--- src/rtl/eth_pkg.sv ---
// Shared constants and types for the 10BASE-T receive path.
// Also used by the transmit-side FCS generator.
package eth_pkg;

    localparam logic [7:0]  ETH_SFD     = 8'hD5;
    localparam logic [7:0]  ETH_PRE     = 8'h55;
    localparam logic [31:0] CRC_INIT    = 32'hFFFFFFFF;
    // Good-frame residue in normal (MSB-first) bit order.
    localparam logic [31:0] CRC_RESIDUE = 32'hC704DD7B;
    // Reflected CRC-32 polynomial for the LSB-first register.
    localparam logic [31:0] CRC_POLY    = 32'hEDB88320;

    typedef enum logic [1:0] {
        IDLE = 2'd0,
        HUNT = 2'd1,
        DATA = 2'd2,
        END  = 2'd3
    } eth_state_e;

    // Converts between reflected and normal CRC bit order.
    function automatic logic [31:0] bitrev32(input logic [31:0] v);
        logic [31:0] r;
        for (int i = 0; i < 32; i++) begin
            r[i] = v[31-i];
        end
        return r;
    endfunction

endpackage

--- src/rtl/eth_crc32.sv ---
// Byte-wide reflected CRC-32 update, purely combinational.
// Bits are consumed LSB first, matching wire order.
module eth_crc32
    import eth_pkg::*;
(
    input  logic [31:0] i_crc_in,
    input  logic [7:0]  i_byte,
    output logic [31:0] o_crc_out
);

    logic [31:0] w_c;

    // Eight serial LFSR steps unrolled into one cycle.
    always_comb begin
        w_c = i_crc_in ^ {24'h0, i_byte};
        for (int i = 0; i < 8; i++) begin
            if (w_c[0]) begin
                w_c = (w_c >> 1) ^ CRC_POLY;
            end else begin
                w_c = w_c >> 1;
            end
        end
        o_crc_out = w_c;
    end

endmodule

--- src/rtl/eth_rx.sv ---
// 10BASE-T Manchester receiver: bit recovery, SFD hunt,
// byte assembly and FCS check on the oversampled line.
module eth_rx
    import eth_pkg::*;
#(
    parameter int CLKS_PER_BIT = 10,
    parameter int LOCKOUT      = 7,
    parameter int IDLE_CLKS    = 15
) (
    input  logic       clk,
    input  logic       rst,
    input  logic       rx_eth,
    output logic [7:0] out_data,
    output logic       out_valid,
    output logic       out_sof,
    output logic       out_eof,
    output logic       out_crc_ok,
    output logic       out_err
);

    localparam int LW = $clog2(CLKS_PER_BIT + 1);
    localparam int IW = $clog2(IDLE_CLKS + 1);

    localparam logic [LW-1:0] LOCK_INIT = LW'(LOCKOUT);
    localparam logic [IW-1:0] IDLE_MAX  = IW'(IDLE_CLKS);
    localparam logic [10:0]   BYTE_MAX  = 11'd2047;

    logic [1:0]    r_sync;
    logic          r_prev;
    logic [LW-1:0] r_lock;
    logic [IW-1:0] r_idle;

    eth_state_e    r_state;
    logic [7:0]    r_shift;
    logic [2:0]    r_bitcnt;
    logic [10:0]   r_bytecnt;
    logic [31:0]   r_crc;
    logic          r_sof_pend;
    logic          r_byte_rdy;

    logic          w_edge;
    logic          w_acc;
    logic          w_bit;
    logic          w_tmo;
    logic [7:0]    w_shift_nxt;
    logic [31:0]   w_crc_nxt;
    logic          w_aligned;
    logic          w_len_ok;
    logic          w_crc_match;

    assign w_edge      = r_sync[1] ^ r_prev;
    assign w_acc       = w_edge && (r_lock == '0);
    assign w_bit       = r_sync[1];
    // An accepted edge always beats a coincident timeout.
    assign w_tmo       = (r_idle == IDLE_MAX) && !w_acc;
    assign w_shift_nxt = {w_bit, r_shift[7:1]};
    assign w_aligned   = (r_bitcnt == 3'd0);
    assign w_len_ok    = (r_bytecnt >= 11'd4);
    // The register holds the residue in reflected order.
    assign w_crc_match = (bitrev32(r_crc) == CRC_RESIDUE);

    eth_crc32 u_crc (
        .i_crc_in  (r_crc),
        .i_byte    (r_shift),
        .o_crc_out (w_crc_nxt)
    );

    // Two-flop synchronizer plus previous sample for edge detect.
    always_ff @(posedge clk) begin
        if (rst) begin
            r_sync <= 2'b00;
            r_prev <= 1'b0;
        end else begin
            r_sync <= {r_sync[0], rx_eth};
            r_prev <= r_sync[1];
        end
    end

    // Lockout masks the cell-boundary edge after each mid-bit edge.
    always_ff @(posedge clk) begin
        if (rst) begin
            r_lock <= '0;
        end else if (w_acc) begin
            r_lock <= LOCK_INIT;
        end else if (r_lock != '0) begin
            r_lock <= r_lock - LW'(1);
        end
    end

    // Saturating count of clocks since the last accepted edge.
    always_ff @(posedge clk) begin
        if (rst) begin
            r_idle <= '0;
        end else if (w_acc) begin
            r_idle <= '0;
        end else if (r_idle != IDLE_MAX) begin
            r_idle <= r_idle + IW'(1);
        end
    end

    // Frame FSM with shift register, bit/byte counters and CRC.
    always_ff @(posedge clk) begin
        if (rst) begin
            r_state    <= IDLE;
            r_shift    <= 8'h00;
            r_bitcnt   <= 3'd0;
            r_bytecnt  <= 11'd0;
            r_crc      <= 32'h0;
            r_sof_pend <= 1'b0;
            r_byte_rdy <= 1'b0;
        end else begin
            r_byte_rdy <= 1'b0;
            unique case (r_state)
                IDLE: begin
                    if (w_acc) begin
                        r_shift <= w_shift_nxt;
                        r_state <= HUNT;
                    end
                end
                HUNT: begin
                    if (w_acc) begin
                        r_shift <= w_shift_nxt;
                        if (w_shift_nxt == ETH_SFD) begin
                            r_state    <= DATA;
                            r_bitcnt   <= 3'd0;
                            r_bytecnt  <= 11'd0;
                            r_crc      <= CRC_INIT;
                            r_sof_pend <= 1'b1;
                        end
                    end else if (w_tmo) begin
                        r_state <= IDLE;
                        r_shift <= 8'h00;
                    end
                end
                DATA: begin
                    if (w_acc) begin
                        r_shift  <= w_shift_nxt;
                        r_bitcnt <= r_bitcnt + 3'd1;
                        if (r_bitcnt == 3'd7) begin
                            r_byte_rdy <= 1'b1;
                        end
                    end else if (w_tmo) begin
                        r_state <= END;
                    end
                end
                END: begin
                    r_state <= IDLE;
                    r_shift <= 8'h00;
                end
            endcase
            // A completed byte is folded into the CRC one cycle later.
            if (r_byte_rdy) begin
                r_crc      <= w_crc_nxt;
                r_sof_pend <= 1'b0;
                if (r_bytecnt != BYTE_MAX) begin
                    r_bytecnt <= r_bytecnt + 11'd1;
                end
            end
        end
    end

    // Registered byte strobe and end-of-frame status.
    always_ff @(posedge clk) begin
        if (rst) begin
            out_data   <= 8'h00;
            out_valid  <= 1'b0;
            out_sof    <= 1'b0;
            out_eof    <= 1'b0;
            out_crc_ok <= 1'b0;
            out_err    <= 1'b0;
        end else begin
            out_valid  <= r_byte_rdy;
            out_sof    <= r_byte_rdy && r_sof_pend;
            if (r_byte_rdy) begin
                out_data <= r_shift;
            end
            out_eof    <= (r_state == END);
            out_crc_ok <= (r_state == END) && w_aligned
                          && w_len_ok && w_crc_match;
            out_err    <= (r_state == END)
                          && (!w_aligned || !w_len_ok);
        end
    end

endmodule

--- config.mk ---
export PLATFORM = ihp-sg13g2
export DESIGN_NAME = eth_rx
export DESIGN_NICKNAME = d
export VERILOG_FILES = /design/src/rtl/eth_pkg.sv /design/src/rtl/eth_crc32.sv /design/src/rtl/eth_rx.sv
export SDC_FILE = /design/constraint.sdc
export NUM_CORES = 1
export LEC_CHECK = 0
export BUFFER_PORTS_ARGS = -buffer_cell sg13g2_buf_2
export CAP_MARGIN = 15
export CORE_AREA = 20 20 130 133
export DETAILED_ROUTE_END_ITERATION = 16
export DIE_AREA = 0 0 150 153
export PLACE_DENSITY = 0.92
export SLEW_MARGIN = 20
export SYNTH_ARGS = -nofsm -noshare
export SYNTH_HDL_FRONTEND = slang
export SYNTH_SLANG_ARGS = --single-unit
--- constraint.sdc ---
create_clock -name clk -period 3.9 [get_ports clk]
set_input_delay 0.78 -clock clk [delete_from_list [all_inputs] [get_ports clk]]
set_output_delay 0.78 -clock clk [all_outputs]
set_load 0.01 [all_outputs]
[After elaboration in Yosys (flattened, before gate mapping)]
Cells that the tools add are included.
Cells by class
  add/subtract/negate cells: 4
  $mul: 0
  div/mod/pow operators: 0
  magnitude comparators: 1
  eq/ne operators: 18
  shifts and indexed selects: 0
  multiplexer cells: 35
  bitwise logic cells: 12
  reduce and logical (&&, ||, !) cells: 29
Operators with widths (count)
  2-to-1 mux 32 bit: 12
  inverter 13 -> 14 bit: 8
  2-to-1 mux 11 bit: 5
  == test 32 bit, second input constant: 1
  XOR 32 x 8 -> 32 bit: 1
  2-to-1 mux 8 bit: 3
  case mux 8 bit (3 select lines): 1
  2-to-1 mux 3 bit: 5
  2-to-1 mux 2 bit: 6
  != test 2 bit, second input constant: 6
  adder 11 x 1 -> 11 bit, second input constant: 1
  greater-or-equal comparator 11 x 3 -> 1 bit, second input constant: 1
  != test 11 bit, second input constant: 1
  nonzero test 2 bit: 5
  == test 8 bit, second input constant: 1
  case mux 2 bit (4 select lines): 1
  logical AND 1 bit: 7
  != test 3 bit, second input constant: 2
  case mux 3 bit (2 select lines): 1
  AND reduction 3 bit: 2
  OR reduction 2 bit: 3
  AND reduction 5 bit: 1
  adder 4 x 1 -> 4 bit, second input constant: 1
  == test 2 bit, second input constant: 2
  other kinds (19): 22
Storage, ports and cells
  bits in registers: 82
  bits in latches: 0
  RAM bits: 0
  ROM bits: 0
  word-level logic and storage cells: 117
  memories kept: 0

[Longest topological paths before layout]
Gate-level depths: netlist (run 1).
  word-level depth: 18
  gate-level depth with buffers: 9

[By module]
From an unflattened synthesis (run 1), not the netlist that was laid out.
Second synthesis, totals
  cells, all modules: 484
  area, all modules: 8298.8 um^2
By module, submodules not included
  eth_rx: times used 1, cells an instance 414, area an instance 7282.8 um^2
  eth_crc32: times used 1, cells an instance 70, area an instance 1016.1 um^2

[Least setup slack after synthesis (run 1)]
No wires, ideal clock.
  path kind: input -> register
  start point: input port rst
  end point: register out_crc_ok
  arrival: 1.153 ns
  required time: 3.769 ns
  path slack: 2.617 ns
  stages: 4
  cell sequence: buf_1 -> nor2_1 -> nand3_1 -> nor3_1
RTL lines
  from (decl): line eth_rx.sv:11  | input logic rst,
  to (signal assigned): line eth_rx.sv:178  | out_crc_ok <= (r_state == END) && w_aligned
  to (decl): line eth_rx.sv:17  | output logic out_crc_ok,

[Worst setup path after layout (run 1)]
  start point: register r_shift[2]
  end point: register r_crc[19]
Between the ends
  cells in the longest elaborated chain, start to end: 14
  elaborated cells between the ends (all ways): 17
RTL lines
  from (decl): line eth_rx.sv:34  | logic [7:0] r_shift;
  from (signal assigned): line eth_rx.sv:116  | r_shift <= w_shift_nxt;
  from (signal assigned): line eth_rx.sv:122  | r_shift <= w_shift_nxt;
  from (signal assigned): line eth_rx.sv:137  | r_shift <= w_shift_nxt;
  XOR 32 x 8 -> 32 bit: line eth_crc32.sv:15  | w_c = i_crc_in ^ {24'h0, i_byte};
  2-to-1 mux 32 bit (3 in series): line eth_crc32.sv:17  | if (w_c[0]) begin
  inverter 13 -> 14 bit (no line)
  2-to-1 mux 32 bit (2 in series): line eth_crc32.sv:17
  inverter 13 -> 14 bit (no line)
  2-to-1 mux 32 bit: line eth_crc32.sv:17
  inverter 13 -> 14 bit (no line)
  2-to-1 mux 32 bit: line eth_crc32.sv:17
  inverter 13 -> 14 bit (no line)
  2-to-1 mux 32 bit: line eth_crc32.sv:17
  2-to-1 mux 32 bit: line eth_rx.sv:152  | if (r_byte_rdy) begin
  to (signal assigned): line eth_rx.sv:153  | r_crc <= w_crc_nxt;
  to (decl): line eth_rx.sv:37  | logic [31:0] r_crc;
Parallel ways exist; a longest one is shown, timed or not.
A chain may end at the register's enable or synchronous reset.

==> metrics.md, run 1 <==
| Metric | Value |
|---|---|
| Outcome | `finished with violations` |
| Violated checks | `fanout limit` |
| Initial Util | `about two thirds` |
| Detailed Route Iter0 Violations | `272` |
| Ant diodes | `0` |
| Top post-synthesis cells by area | `dfrbpq_1 (51%), xnor2_1 (12%), a221oi_1 (6.1%)` |
| Grt total ovfl | `0` |
| Tcrit/Tclk final | `between 40% and 50%` |
| Area occupied by multi-input gates | `between 3000 and 4000 sq um` |
| Most used cell along the critical path | `xnor2_1` |
| Worst-path clk slew | `~0.030 ns` |
| Pins over their fanout limit | `1` |
| Hold buffer count at CTS | `0` |
| Critical Path RT | `just over 4 ns` |
| GR Util All Layers | `about 8.9%` |
| Most frequent cells in the layout | `dfrbpq_1 (82), tiehi (82), xnor2_1 (67)` |
| Post_cts resized | `0` |
| Rows | `29` |
| Final-report setup violation count | `0` |
| I/O pin count | `16` |
| PD cells | `between 200 and 250 nW/um^2` |
| First-pass GRT wire length | `between 20000 and 25000 um` |
| Post-route DRC | `0` |
| Final ANT Viol Nets | `0` |
| Wire length per cell | `roughly 25 um` |
| CP max stage delay | `0.38 ns` |
| CTS root buf | `buf_4` |
| Largest net degree at the start of global routing | `17` |
| Area growth syn-to-layout | `14.49%` |
| Nets | `560` |
| Worst-Skew Late Latency | `~0.34 ns` |
| Die Area | `approximately 23000 sq um` |
| Critical Path Start | `r_shift[2]$_SDFFE_PP0P_` |
| Clock sink total | `82` |
| CTS H-tree depth | `4` |
| Initial antenna violation count | `0` |
| Pleak | `roughly 250 nW` |
| Cell variety after synth | `29` |
| Sequential share of the synthesized area | `about 51%` |
| Post-DP HPWL | `approximately 11000 um` |
| TritonCTS clock tree | `done` |
| Register bit total from synthesis | `82` |
| DRT Pass-1 Iters | `4` |
| Max Cap Viol | `0` |
| Dpl cells | `538` |
| Core area | `roughly 12000 sq um` |
| Fin Setup TNS | `0 ns` |
| Power Total | `1.808 mW` |
| Tap cells | `0` |
| Max Root-Sink Buffers | `2` |
| Reg2reg setup slack | `~2.2 ns` |
| Worst reg2reg path startpoint | `r_shift[2]$_SDFFE_PP0P_` |
| Worst setup SP type | `register` |
| Area share of the largest cell type after synthesis | `approximately half` |
| Unrepaired setup endpoints after global routing | `no` |
| Synthesized cell area | `~7800 sq um` |
| Number of global-route vias before repair | `about 3.5k` |
| Worst-case clock skew | `roughly 0.0097 ns` |
| R2R cell count | `5` |
| Via count | `approximately 3.6k` |
| Worst Max-Slew Pin Slew | `a little under 0.5 ns` |
| Storage cell area | `between 4000 and 5000 sq um` |
| Total CTS buffers | `17` |
| Metal4 wire len | `897 um` |
| WL Metal2 | `between 7000 and 8000 um` |
| Post-Synthesis Cells | `around 450` |
| Final Max Slew Viols | `0` |
| Metal3 wire len | `5462 um` |
| CP Capture Point | `r_crc[19]$_SDFFE_PP0P_` |
| Vias per inst | `about 6.3` |
| VDD IR-drop max | `~2.4 mV` |
| Wire length after detailed routing | `about 14000 um` |
| Rel. slew slack | `approximately 81%` |
| Slowest CP cell | `xnor2_1` |
| Setup repair bufs after CTS | `0` |
| Yosys warnings | `1` |
| Reg-to-reg endpoint | `r_crc[19]$_SDFFE_PP0P_` |
| Fin cells | `569` |
| Dominant cell type by area after synthesis | `dfrbpq_1` |
| Hold Vio Cnt, Final | `0` |
| Crit-path cells | `xnor2_1 -> xor2_1 -> xnor2_1 -> xnor2_1 -> a221oi_1` |
| Die W | `roughly 150 um` |
| Worst hold path class | `reg -> reg` |
| CP arrival | `~1.9 ns` |
| Max frequency | `591.2 MHz` |
| Min Tclk post-route | `about 1.7 ns` |
| Share of layout cells above drive strength 1 | `under 10%` |
| Crit path max fanout | `6` |
| Worst setup EP type | `register` |
| Port Buf Inserts | `15` |
| Fill cells | `around 470` |
| Avg Cell Area, Syn | `around 18 sq um` |
| Global placement routability congestion | `approximately 0.51` |
| Worst Setup Path Type | `reg -> reg` |
| Die height | `153 um` |
==> per-stage QoR <==
step | hold slack (ns) | util, % | area (sq um) | setup slack, ns
after CTS | 0.2698 | 74.67 | 8958 | 2.240
after global routing | 0.2771 | 74.67 | 8958 | 2.100
after floorplan | 0.2464 | - | 8412 | 2.617
final | 0.2690 | 74.67 | 8958 | 2.209
after detailed placement | 0.2597 | 70.77 | 8490 | 2.261
after global placement | 0.2488 | 70.77 | 8490 | 2.304
==> state kept, by name, indices dropped and copies added, names as in the netlist, 2 cells and up <==
| signal | flops |
|---|---|
| r_shift | 8 |
| r_crc | 32 |
| r_state | 2 |
| r_lock | 4 |
| r_sync | 2 |
| r_bytecnt | 11 |
| r_idle | 4 |
| out_data | 8 |
| r_bitcnt | 3 |
==> layout make-up <==
class                      instances  area share, %
clock buffer                      17          4.375
clock inverter                    14         0.8507
inverter                          30          1.823
multi-input combinational        301          37.67
sequential                        82          44.85
tie                               82          6.644
timing repair buffer              43          3.788
==> power breakdown <==
part	internal [mW]	total, mW	switching [mW]
Clock	0.320	0.548	0.228
Combinational	0.0300	0.0774	0.0474
Sequential	1.17	1.18	0.0169
Total	1.52	1.81	0.292
==> logic make-up (layout without fill, tap and decap cells) <==
logic type	Yosys count	count (layout)	synth area share (%)
other cells	1	82	0.09277
flops	82	82	51.35
buf+inv	63	104	5.427
compound gates	85	85	12.43
simple gates	135	135	15.68
xor+xnor	81	81	15.03
==> critical path, delay by kind of cell (launching register included) <==
family                    cells  cell delay (ns)
xor gates and xnor gates      4             1.14
DFF                           1             0.25
AOI/OAI and AO/OA             1             0.15
==> synth_stat cells <==
cell type and number:
xor2_1 14, nor3_1 8, nand3_1 9, and3_1 3
dfrbpq_1 82, a21oi_1 27, and4_1 4, a221oi_1 33
tiehi 1, nor2b_1 13, nand3b_1 4, xnor2_1 67
or3_1 2, nor2_1 27, and2_1 7, a22oi_1 10
or4_1 2, nand2b_1 5, o21ai_1 14, inv_1 30
buf_2 4, nor4_1 6, nor4_2 1, nand2_1 34
a21o_1 1, buf_1 27, nor3_2 1, nand4_1 9
buf_4 2
==> routing by layer <==
metal   track usage (%)  part of all wire, %
Metal5                0                    0
Metal2            24.42                   55
Metal3            11.95                   39
Metal4           0.3946                  6.4
==> how the worst min path moves through the flow <==
stage                         startpoint                   end  slack [ns]  cells past startpoint
floorplan           r_sync[0]$_SDFF_PP0_  r_sync[1]$_SDFF_PP0_        0.25                      1
global placement    r_sync[0]$_SDFF_PP0_  r_sync[1]$_SDFF_PP0_        0.25                      1
detailed placement  r_sync[0]$_SDFF_PP0_  r_sync[1]$_SDFF_PP0_        0.26                      1
CTS                 r_sync[0]$_SDFF_PP0_  r_sync[1]$_SDFF_PP0_        0.27                      1
global route        r_sync[0]$_SDFF_PP0_  r_sync[1]$_SDFF_PP0_        0.28                      1
finish              r_sync[0]$_SDFF_PP0_  r_sync[1]$_SDFF_PP0_        0.27                      1
(Power assumes the default switching activity.)
==> run 2: changes to the inputs <==
- CORE_AREA: 20 20 130 133 -> 20 20 141 144
- DIE_AREA: 0 0 150 153 -> 0 0 161 164
- PLACE_DENSITY: 0.92 -> 0.81
- clock period: 3.9 -> 1.54 ns (I/O delays scaled with it)
==> metrics.md, run 2 (same netlist as run 1, synthesis figures left out) <==
| Metric | Value |
|---|---|
| Max frequency | `713.1 MHz (+21%)` |
| Worst reg2reg path startpoint | `r_sync[1]$_SDFF_PP0_` |
| Placed inst area | `8602 sq um (+1.3%)` |
| Worst hold path class | `in -> reg` |
| Setup repair bufs after CTS | `0 (unchanged)` |
| VDD IR-drop max | `7.947 mV (+220%)` |
| Post_cts resized | `0 (unchanged)` |
| Hold buffer count at CTS | `0 (unchanged)` |
| Storage cell area | `4017 sq um (unchanged)` |
| Number of global-route vias before repair | `3515 (+0.98%)` |
| Area growth syn-to-layout | `16.16%` |
| Via count | `3466 (-2.7%)` |
| Clock sink total | `82 (unchanged)` |
| Worst slack, placed | `0.1254 ns (-2.135 ns)` |
| Global placement routability congestion | `0.4896 (-3.4%)` |
| Worst-Skew Late Latency | `0.34 ns (about the same)` |
| Grt total ovfl | `0 (unchanged)` |
| Pleak | `384.5 nW (+57%)` |
| Rows | `32 (+10%)` |
| Worst setup EP type | `register` |
| Final-report setup violation count | `0 (unchanged)` |
| Worst setup SP type | `register` |
| Share of layout cells above drive strength 1 | `6.485% (+0.51 points)` |
| Dpl cells | `553 (+2.8%)` |
| Area occupied by multi-input gates | `3375 sq um (unchanged)` |
| Ant diodes | `0 (unchanged)` |
| Fin cells | `586 (+3.0%)` |
| Hold slack | `0.1216 ns (-0.1475 ns)` |
| Largest register FFs | `32 (unchanged)` |
| CTS root buf | `buf_4` |
| Hold path start | `rx_eth` |
| Total CTS buffers | `17 (unchanged)` |
| Wire length per cell | `23.42 um (-5.7%)` |
| Worst Max-Slew Pin Slew | `0.3532 ns (-0.1350 ns)` |
| Largest net degree at the start of global routing | `17 (unchanged)` |
| Layout Utilization | `62.36% (-12 points)` |
| Worst-case clock skew | `0.008560 ns (-0.001117 ns)` |
| Initial antenna violation count | `0 (unchanged)` |
| Violated checks | `fanout limit` |
| CP arrival | `1.59 ns (-0.30 ns)` |
| Vias per inst | `5.915 (-5.5%)` |
| Max Root-Sink Buffers | `2 (unchanged)` |
| CTS H-tree depth | `4 (unchanged)` |
| Worst-path clk slew | `0.03 ns (about the same)` |
| Final Instance Area | `9088 sq um (+1.5%)` |
| Critical Path RT | `1.73 ns (-2.37 ns)` |
| Final Max Slew Viols | `0 (unchanged)` |
| Fill cells | `743 (+58%)` |
| Setup slack after layout | `0.1377 ns (-2.071 ns)` |
| Most frequent cells in the layout | `dfrbpq_1 (82), tiehi (82), xnor2_1 (67)` |
| Detailed Route Iter0 Violations | `223 (-18%)` |
| DRT Pass-1 Iters | `5 (+1)` |
| Crit path max fanout | `8 (+2)` |
| Port Buf Inserts | `15 (unchanged)` |
| GR Util All Layers | `7.411% (-1.4 points)` |
| Pins over their fanout limit | `1 (unchanged)` |
| Worst Setup Path Type | `reg -> reg` |
| Die Area | `26400 sq um (+15%)` |
| Post-route DRC | `0 (unchanged)` |
| Initial Util | `53.69% (-12 points)` |
| Core area | `14570 sq um (+21%)` |
| Wire length after detailed routing | `13720 um (-2.8%)` |
| Power Total | `4.574 mW (+150%)` |
| Fin Setup TNS | `0 ns (unchanged)` |
| Rel. slew slack | `85.91% (+5.4 points)` |
| Largest reg by FF count | `r_crc` |
| First-pass GRT wire length | `22100 um (-4.1%)` |
| Final ANT Viol Nets | `0 (unchanged)` |
| Max Cap Viol | `0 (unchanged)` |
| I/O pin count | `16 (unchanged)` |
| Tap cells | `0 (unchanged)` |
| Die height | `164 um (+7.2%)` |
| PD cells | `503.3 nW/um^2 (+150%)` |
| Die W | `161 um (+7.3%)` |
| Tcrit/Tclk final | `91.06% (+48 points)` |
| Nets | `577 (+3.0%)` |
| Unrepaired setup endpoints after global routing | `no` |
| Outcome | `finished with violations` |
| Hold Vio Cnt, Final | `0 (unchanged)` |
| Top flop regs | `r_crc x32, r_bytecnt x11` |
| Post-DP HPWL | `10710 um (+0.21%)` |
| TritonCTS clock tree | `done` |
| Min Tclk post-route | `1.402 ns (-0.2891 ns)` |
| Critical Path Start | `r_sync[1]$_SDFF_PP0_` |
## run 2: worst paths after layout
| path | to | slack, ns | depth (start not counted) |
|---|---|---|---|
| setup / recovery | r_crc[28]$_SDFFE_PP0P_ | 0.14 | 6 |
| hold / removal | r_sync[0]$_SDFF_PP0_ | 0.12 | 2 |
| hold reg to reg | r_sync[1]$_SDFF_PP0_ | 0.27 | 1 |
| setup reg to reg | r_crc[28]$_SDFFE_PP0P_ | 0.14 | 6 |
## run 2: area by class of cell
type | instances | area share [%]
inverters | 30 | 1.797
flip-flops and latches | 82 | 44.20
multi-input cells | 301 | 37.13
repair buffers | 60 | 5.171
clock inverters | 14 | 0.8385
tie cells | 82 | 6.548
clock buffers | 17 | 4.312
## run 2: layer usage
| layer | vias to the layer above | wire, um | global-route usage (%) |
|---|---|---|---|
| Metal3 | 119 | 5562 | 10.79 |
| Metal2 | 1558 | 7437 | 19.82 |
| Metal5 | - | 0 | 0 |
| Metal4 | 0 | 724 | 0.2643 |
| Metal1 | 1789 | - | - |
## run 2: worst max-delay path: stages (launching register included)
cell and delay (ns):
dfrbpq_1 0.23, xor2_1 0.18, and2_1 0.19, nand3_1 0.11, buf_1 0.20, buf_1 0.16
a221oi_1 0.18
## run 2: where the power goes
part / internal [mW] / switching, mW
sequential: 2.95 / 0.0394
clock: 0.811 / 0.574
combinational: 0.0784 / 0.120
==> run 3: changes to the inputs <==
- CORE_AREA: 20 20 141 144 -> 20 20 143 146
- DIE_AREA: 0 0 161 164 -> 0 0 163 166
- PLACE_DENSITY: 0.81 -> 0.83
- SYNTH_HIERARCHICAL: default -> 1
==> metrics.md, run 3 <==
| Metric | Value |
|---|---|
| Max Root-Sink Buffers | `2 (unchanged)` |
| Register bit total from synthesis | `82 (unchanged)` |
| First-pass GRT wire length | `22620 um (+2.3%)` |
| Total CTS buffers | `17 (unchanged)` |
| Yosys warnings | `4 (+3)` |
| Clock sink total | `82 (unchanged)` |
| Wire length per cell | `21.59 um (-7.8%)` |
| Max frequency | `709.7 MHz (-0.48%)` |
| Avg Cell Area, Syn | `17.15 sq um (-2.0%)` |
| Post_cts resized | `0 (unchanged)` |
| Count leader, synth | `dfrbpq_1` |
| Top post-synthesis cells by area | `dfrbpq_1 (48%), xnor2_1 (12%), nor3_2 (5.3%)` |
| Worst setup EP type | `register` |
| CTS root buf | `buf_4` |
| Largest register FFs | `32 (unchanged)` |
| Worst-case clock skew | `0.004084 ns (-0.004476 ns)` |
| Tcrit/Tclk final | `91.50% (+0.44 points)` |
| Reg2reg setup slack | `0.13 ns (about the same)` |
| TritonCTS clock tree | `done` |
| Worst setup SP type | `register` |
| R2R cell count | `6 (unchanged)` |
| Final Max Slew Viols | `0 (unchanged)` |
| Min Tclk post-route | `1.409 ns (+0.006739 ns)` |
| Commonest cells post-synth | `dfrbpq_1 (82), xnor2_1 (68), nor3_1 (46)` |
| Setup slack after layout | `0.1309 ns (-0.006739 ns)` |
| Detailed Route Iter0 Violations | `240 (+7.6%)` |
| Worst Setup Path Type | `reg -> reg` |
| Via count | `3636 (+4.9%)` |
| Final-report setup violation count | `0 (unchanged)` |
| Nets | `621 (+7.6%)` |
| Critical Path RT | `1.74 ns (about the same)` |
| Worst Path Buf+Inv | `0 (-2)` |
| Worst Max-Slew Pin Slew | `0.3848 ns (+0.03165 ns)` |
| Worst-path clk slew | `0.04 ns (about the same)` |
| Setup repair bufs after CTS | `0 (unchanged)` |
| WL Metal2 | `7367 um (-0.94%)` |
| Die height | `166 um (+1.2%)` |
| Post-route DRC | `0 (unchanged)` |
| Wire length after detailed routing | `13600 um (-0.91%)` |
| DRT Pass-1 Iters | `4 (-1)` |
| Top flop regs | `r_crc x32, r_bytecnt x11` |
| Worst path depth | `6 (unchanged)` |
| CP Capture Point | `r_crc[30]$_SDFFE_PP0P_` |
| Max Cap Viol | `0 (unchanged)` |
| Outcome | `finished with violations` |
| Largest reg by FF count | `r_crc` |
| Largest net degree at the start of global routing | `17 (unchanged)` |
| Initial antenna violation count | `0 (unchanged)` |
| I/O pin count | `16 (unchanged)` |
| Fill cells | `728 (-2.0%)` |
| Initial Util | `56.05% (+2.4 points)` |
| Pins over their fanout limit | `1 (unchanged)` |
| Pleak | `374.4 nW (-2.6%)` |
| Fin Setup TNS | `0 ns (unchanged)` |
| Area share of the largest cell type after synthesis | `48.41% (-2.9 points)` |
| Slowest CP cell | `xor2_1` |
| Die W | `163 um (+1.2%)` |
| Vias per inst | `5.771 (-2.4%)` |
| Area occupied by multi-input gates | `3957 sq um (+17%)` |
| Storage cell area | `4017 sq um (unchanged)` |
| Core area | `14810 sq um (+1.6%)` |
| Global placement routability congestion | `0.4632 (-5.4%)` |
| Metal4 wire len | `620 um (-14%)` |
| Metal3 wire len | `5611 um (+0.88%)` |
| Worst reg2reg path startpoint | `r_shift[7]$_SDFFE_PP0P_` |
| VDD IR-drop max | `9.579 mV (+21%)` |
| Top delay family on crit path | `XOR/XNOR gates` |
| Most used cell along the critical path | `xnor2_1` |
| Hold buffer count at CTS | `0 (unchanged)` |
| Area growth syn-to-layout | `15.98%` |
| Rows | `32 (unchanged)` |
| Final ANT Viol Nets | `0 (unchanged)` |
| Critical Path Start | `r_shift[7]$_SDFFE_PP0P_` |
| Violated checks | `fanout limit` |
| Synthesized cell area | `8299 sq um (+6.1%)` |
| Crit path max fanout | `6 (-2)` |
| Reg-to-reg endpoint | `r_crc[30]$_SDFFE_PP0P_` |
| Ys flop type | `dfrbpq_1` |
| Dominant cell type by area after synthesis | `dfrbpq_1` |
| Post-DP HPWL | `10490 um (-2.1%)` |
| Crit-path cells | `xnor2_1 -> xnor2_1 -> xor2_1 -> xnor2_1 -> nor2b_1 -> nor3_2` |
| CTS H-tree depth | `4 (unchanged)` |
| Most frequent cells in the layout | `dfrbpq_1 (82), tiehi (82), xnor2_1 (68)` |
| CP max stage delay | `0.30 ns (+0.07 ns)` |
| Sequential share of the synthesized area | `48.41% (-2.9 points)` |
| Die Area | `27060 sq um (+2.5%)` |
| Hold Vio Cnt, Final | `0 (unchanged)` |
| Number of global-route vias before repair | `3757 (+6.9%)` |
| Share of layout cells above drive strength 1 | `10.16% (+3.7 points)` |
| Unrepaired setup endpoints after global routing | `no` |
| Cell variety after synth | `28 (-3.4%)` |
| Tap cells | `0 (unchanged)` |
| Rel. slew slack | `84.65% (-1.3 points)` |
| PD cells | `479.2 nW/um^2 (-4.8%)` |
| CP arrival | `1.61 ns (+0.02 ns)` |
| Post-Synthesis Cells | `484 (+8.3%)` |
| Worst slack, placed | `0.1575 ns (+0.03215 ns)` |
| GR Util All Layers | `7.040% (-0.37 points)` |
| Ant diodes | `0 (unchanged)` |
| Grt total ovfl | `0 (unchanged)` |
| Port Buf Inserts | `15 (unchanged)` |
| Worst hold path class | `in -> reg` |
| Worst-Skew Late Latency | `0.33 ns (about the same)` |
-- run 3: cell types whose count changed after synthesis, sizes merged, moves of 4 or more --
cell and delta:
nor3 +64, a221oi -32, nor2b +28, inv -19, nor2 -17, nand2b +12, nand2 +8, buf -7
a21oi +4, a22oi -4, nor4 +4
-- run 3: per-stage QoR --
step	util [%]	hold WS, ns	area, sq um	cells	total power [mW]
after floorplan	-	0.2464	8887	565	3.193
final	65.01	0.1283	9625	630	4.612
after global routing	65.01	0.1021	9625	630	4.756
after CTS	65.01	0.1107	9625	630	4.639
after detailed placement	61.85	0.2573	9157	599	3.242
after global placement	61.85	0.2485	9157	599	3.226
-- run 3: logic make-up after synthesis --
logic type	after synthesis	synth area share [%]
other cells	1	0.08745
flops	82	48.41
xor+xnor	82	14.34
compound gates	57	6.513
simple gates	225	26.83
buf+inv	37	3.826
-- run 3: final cells by class --
| cell class | instances | area share [%] |
|---|---|---|
| Inverter | 11 | 0.6221 |
| Clock inverter | 14 | 0.7917 |
| Sequential cell | 82 | 41.73 |
| Tie cell | 82 | 6.183 |
| Clock buffer | 17 | 4.072 |
| Timing Repair Buffer | 60 | 5.485 |
| Multi-Input combinational cell | 364 | 41.11 |
-- run 3: how the worst min path moves through the flow --
stage | start | to | slack (ns) | cells past startpoint
final | rx_eth | r_sync[0]$_SDFF_PP0_ | 0.13 | 2
after global routing | rx_eth | r_sync[0]$_SDFF_PP0_ | 0.10 | 2
after CTS | rx_eth | r_sync[0]$_SDFF_PP0_ | 0.11 | 2
after detailed placement | r_sync[0]$_SDFF_PP0_ | r_sync[1]$_SDFF_PP0_ | 0.26 | 1
after global placement | r_sync[0]$_SDFF_PP0_ | r_sync[1]$_SDFF_PP0_ | 0.25 | 1
after floorplan | r_sync[0]$_SDFF_PP0_ | r_sync[1]$_SDFF_PP0_ | 0.25 | 1
-- run 3: power by group --
part	internal (mW)	switching, mW	total [mW]
clock network	0.810	0.586	1.40
logic	0.0831	0.135	0.219
registers	2.96	0.0400	3.00
-- run 3: worst register-to-register path, stage delays in order, from the launching register on --
cell and delay [ns]:
dfrbpq_1 0.25, xnor2_1 0.21, xnor2_1 0.22, xor2_1 0.30, xnor2_1 0.16, nor2b_1 0.08
nor3_2 0.07
-- run 3: metal layers --
| layer | up-vias | share of wire (%) | GRT usage (%) |
|---|---|---|---|
| Metal5 | - | 0 | 0 |
| Metal2 | 1627 | 54 | 18.24 |
| Metal3 | 106 | 41 | 10.65 |
| Metal4 | 0 | 4.6 | 0.08232 |
| Metal1 | 1903 | - | - |
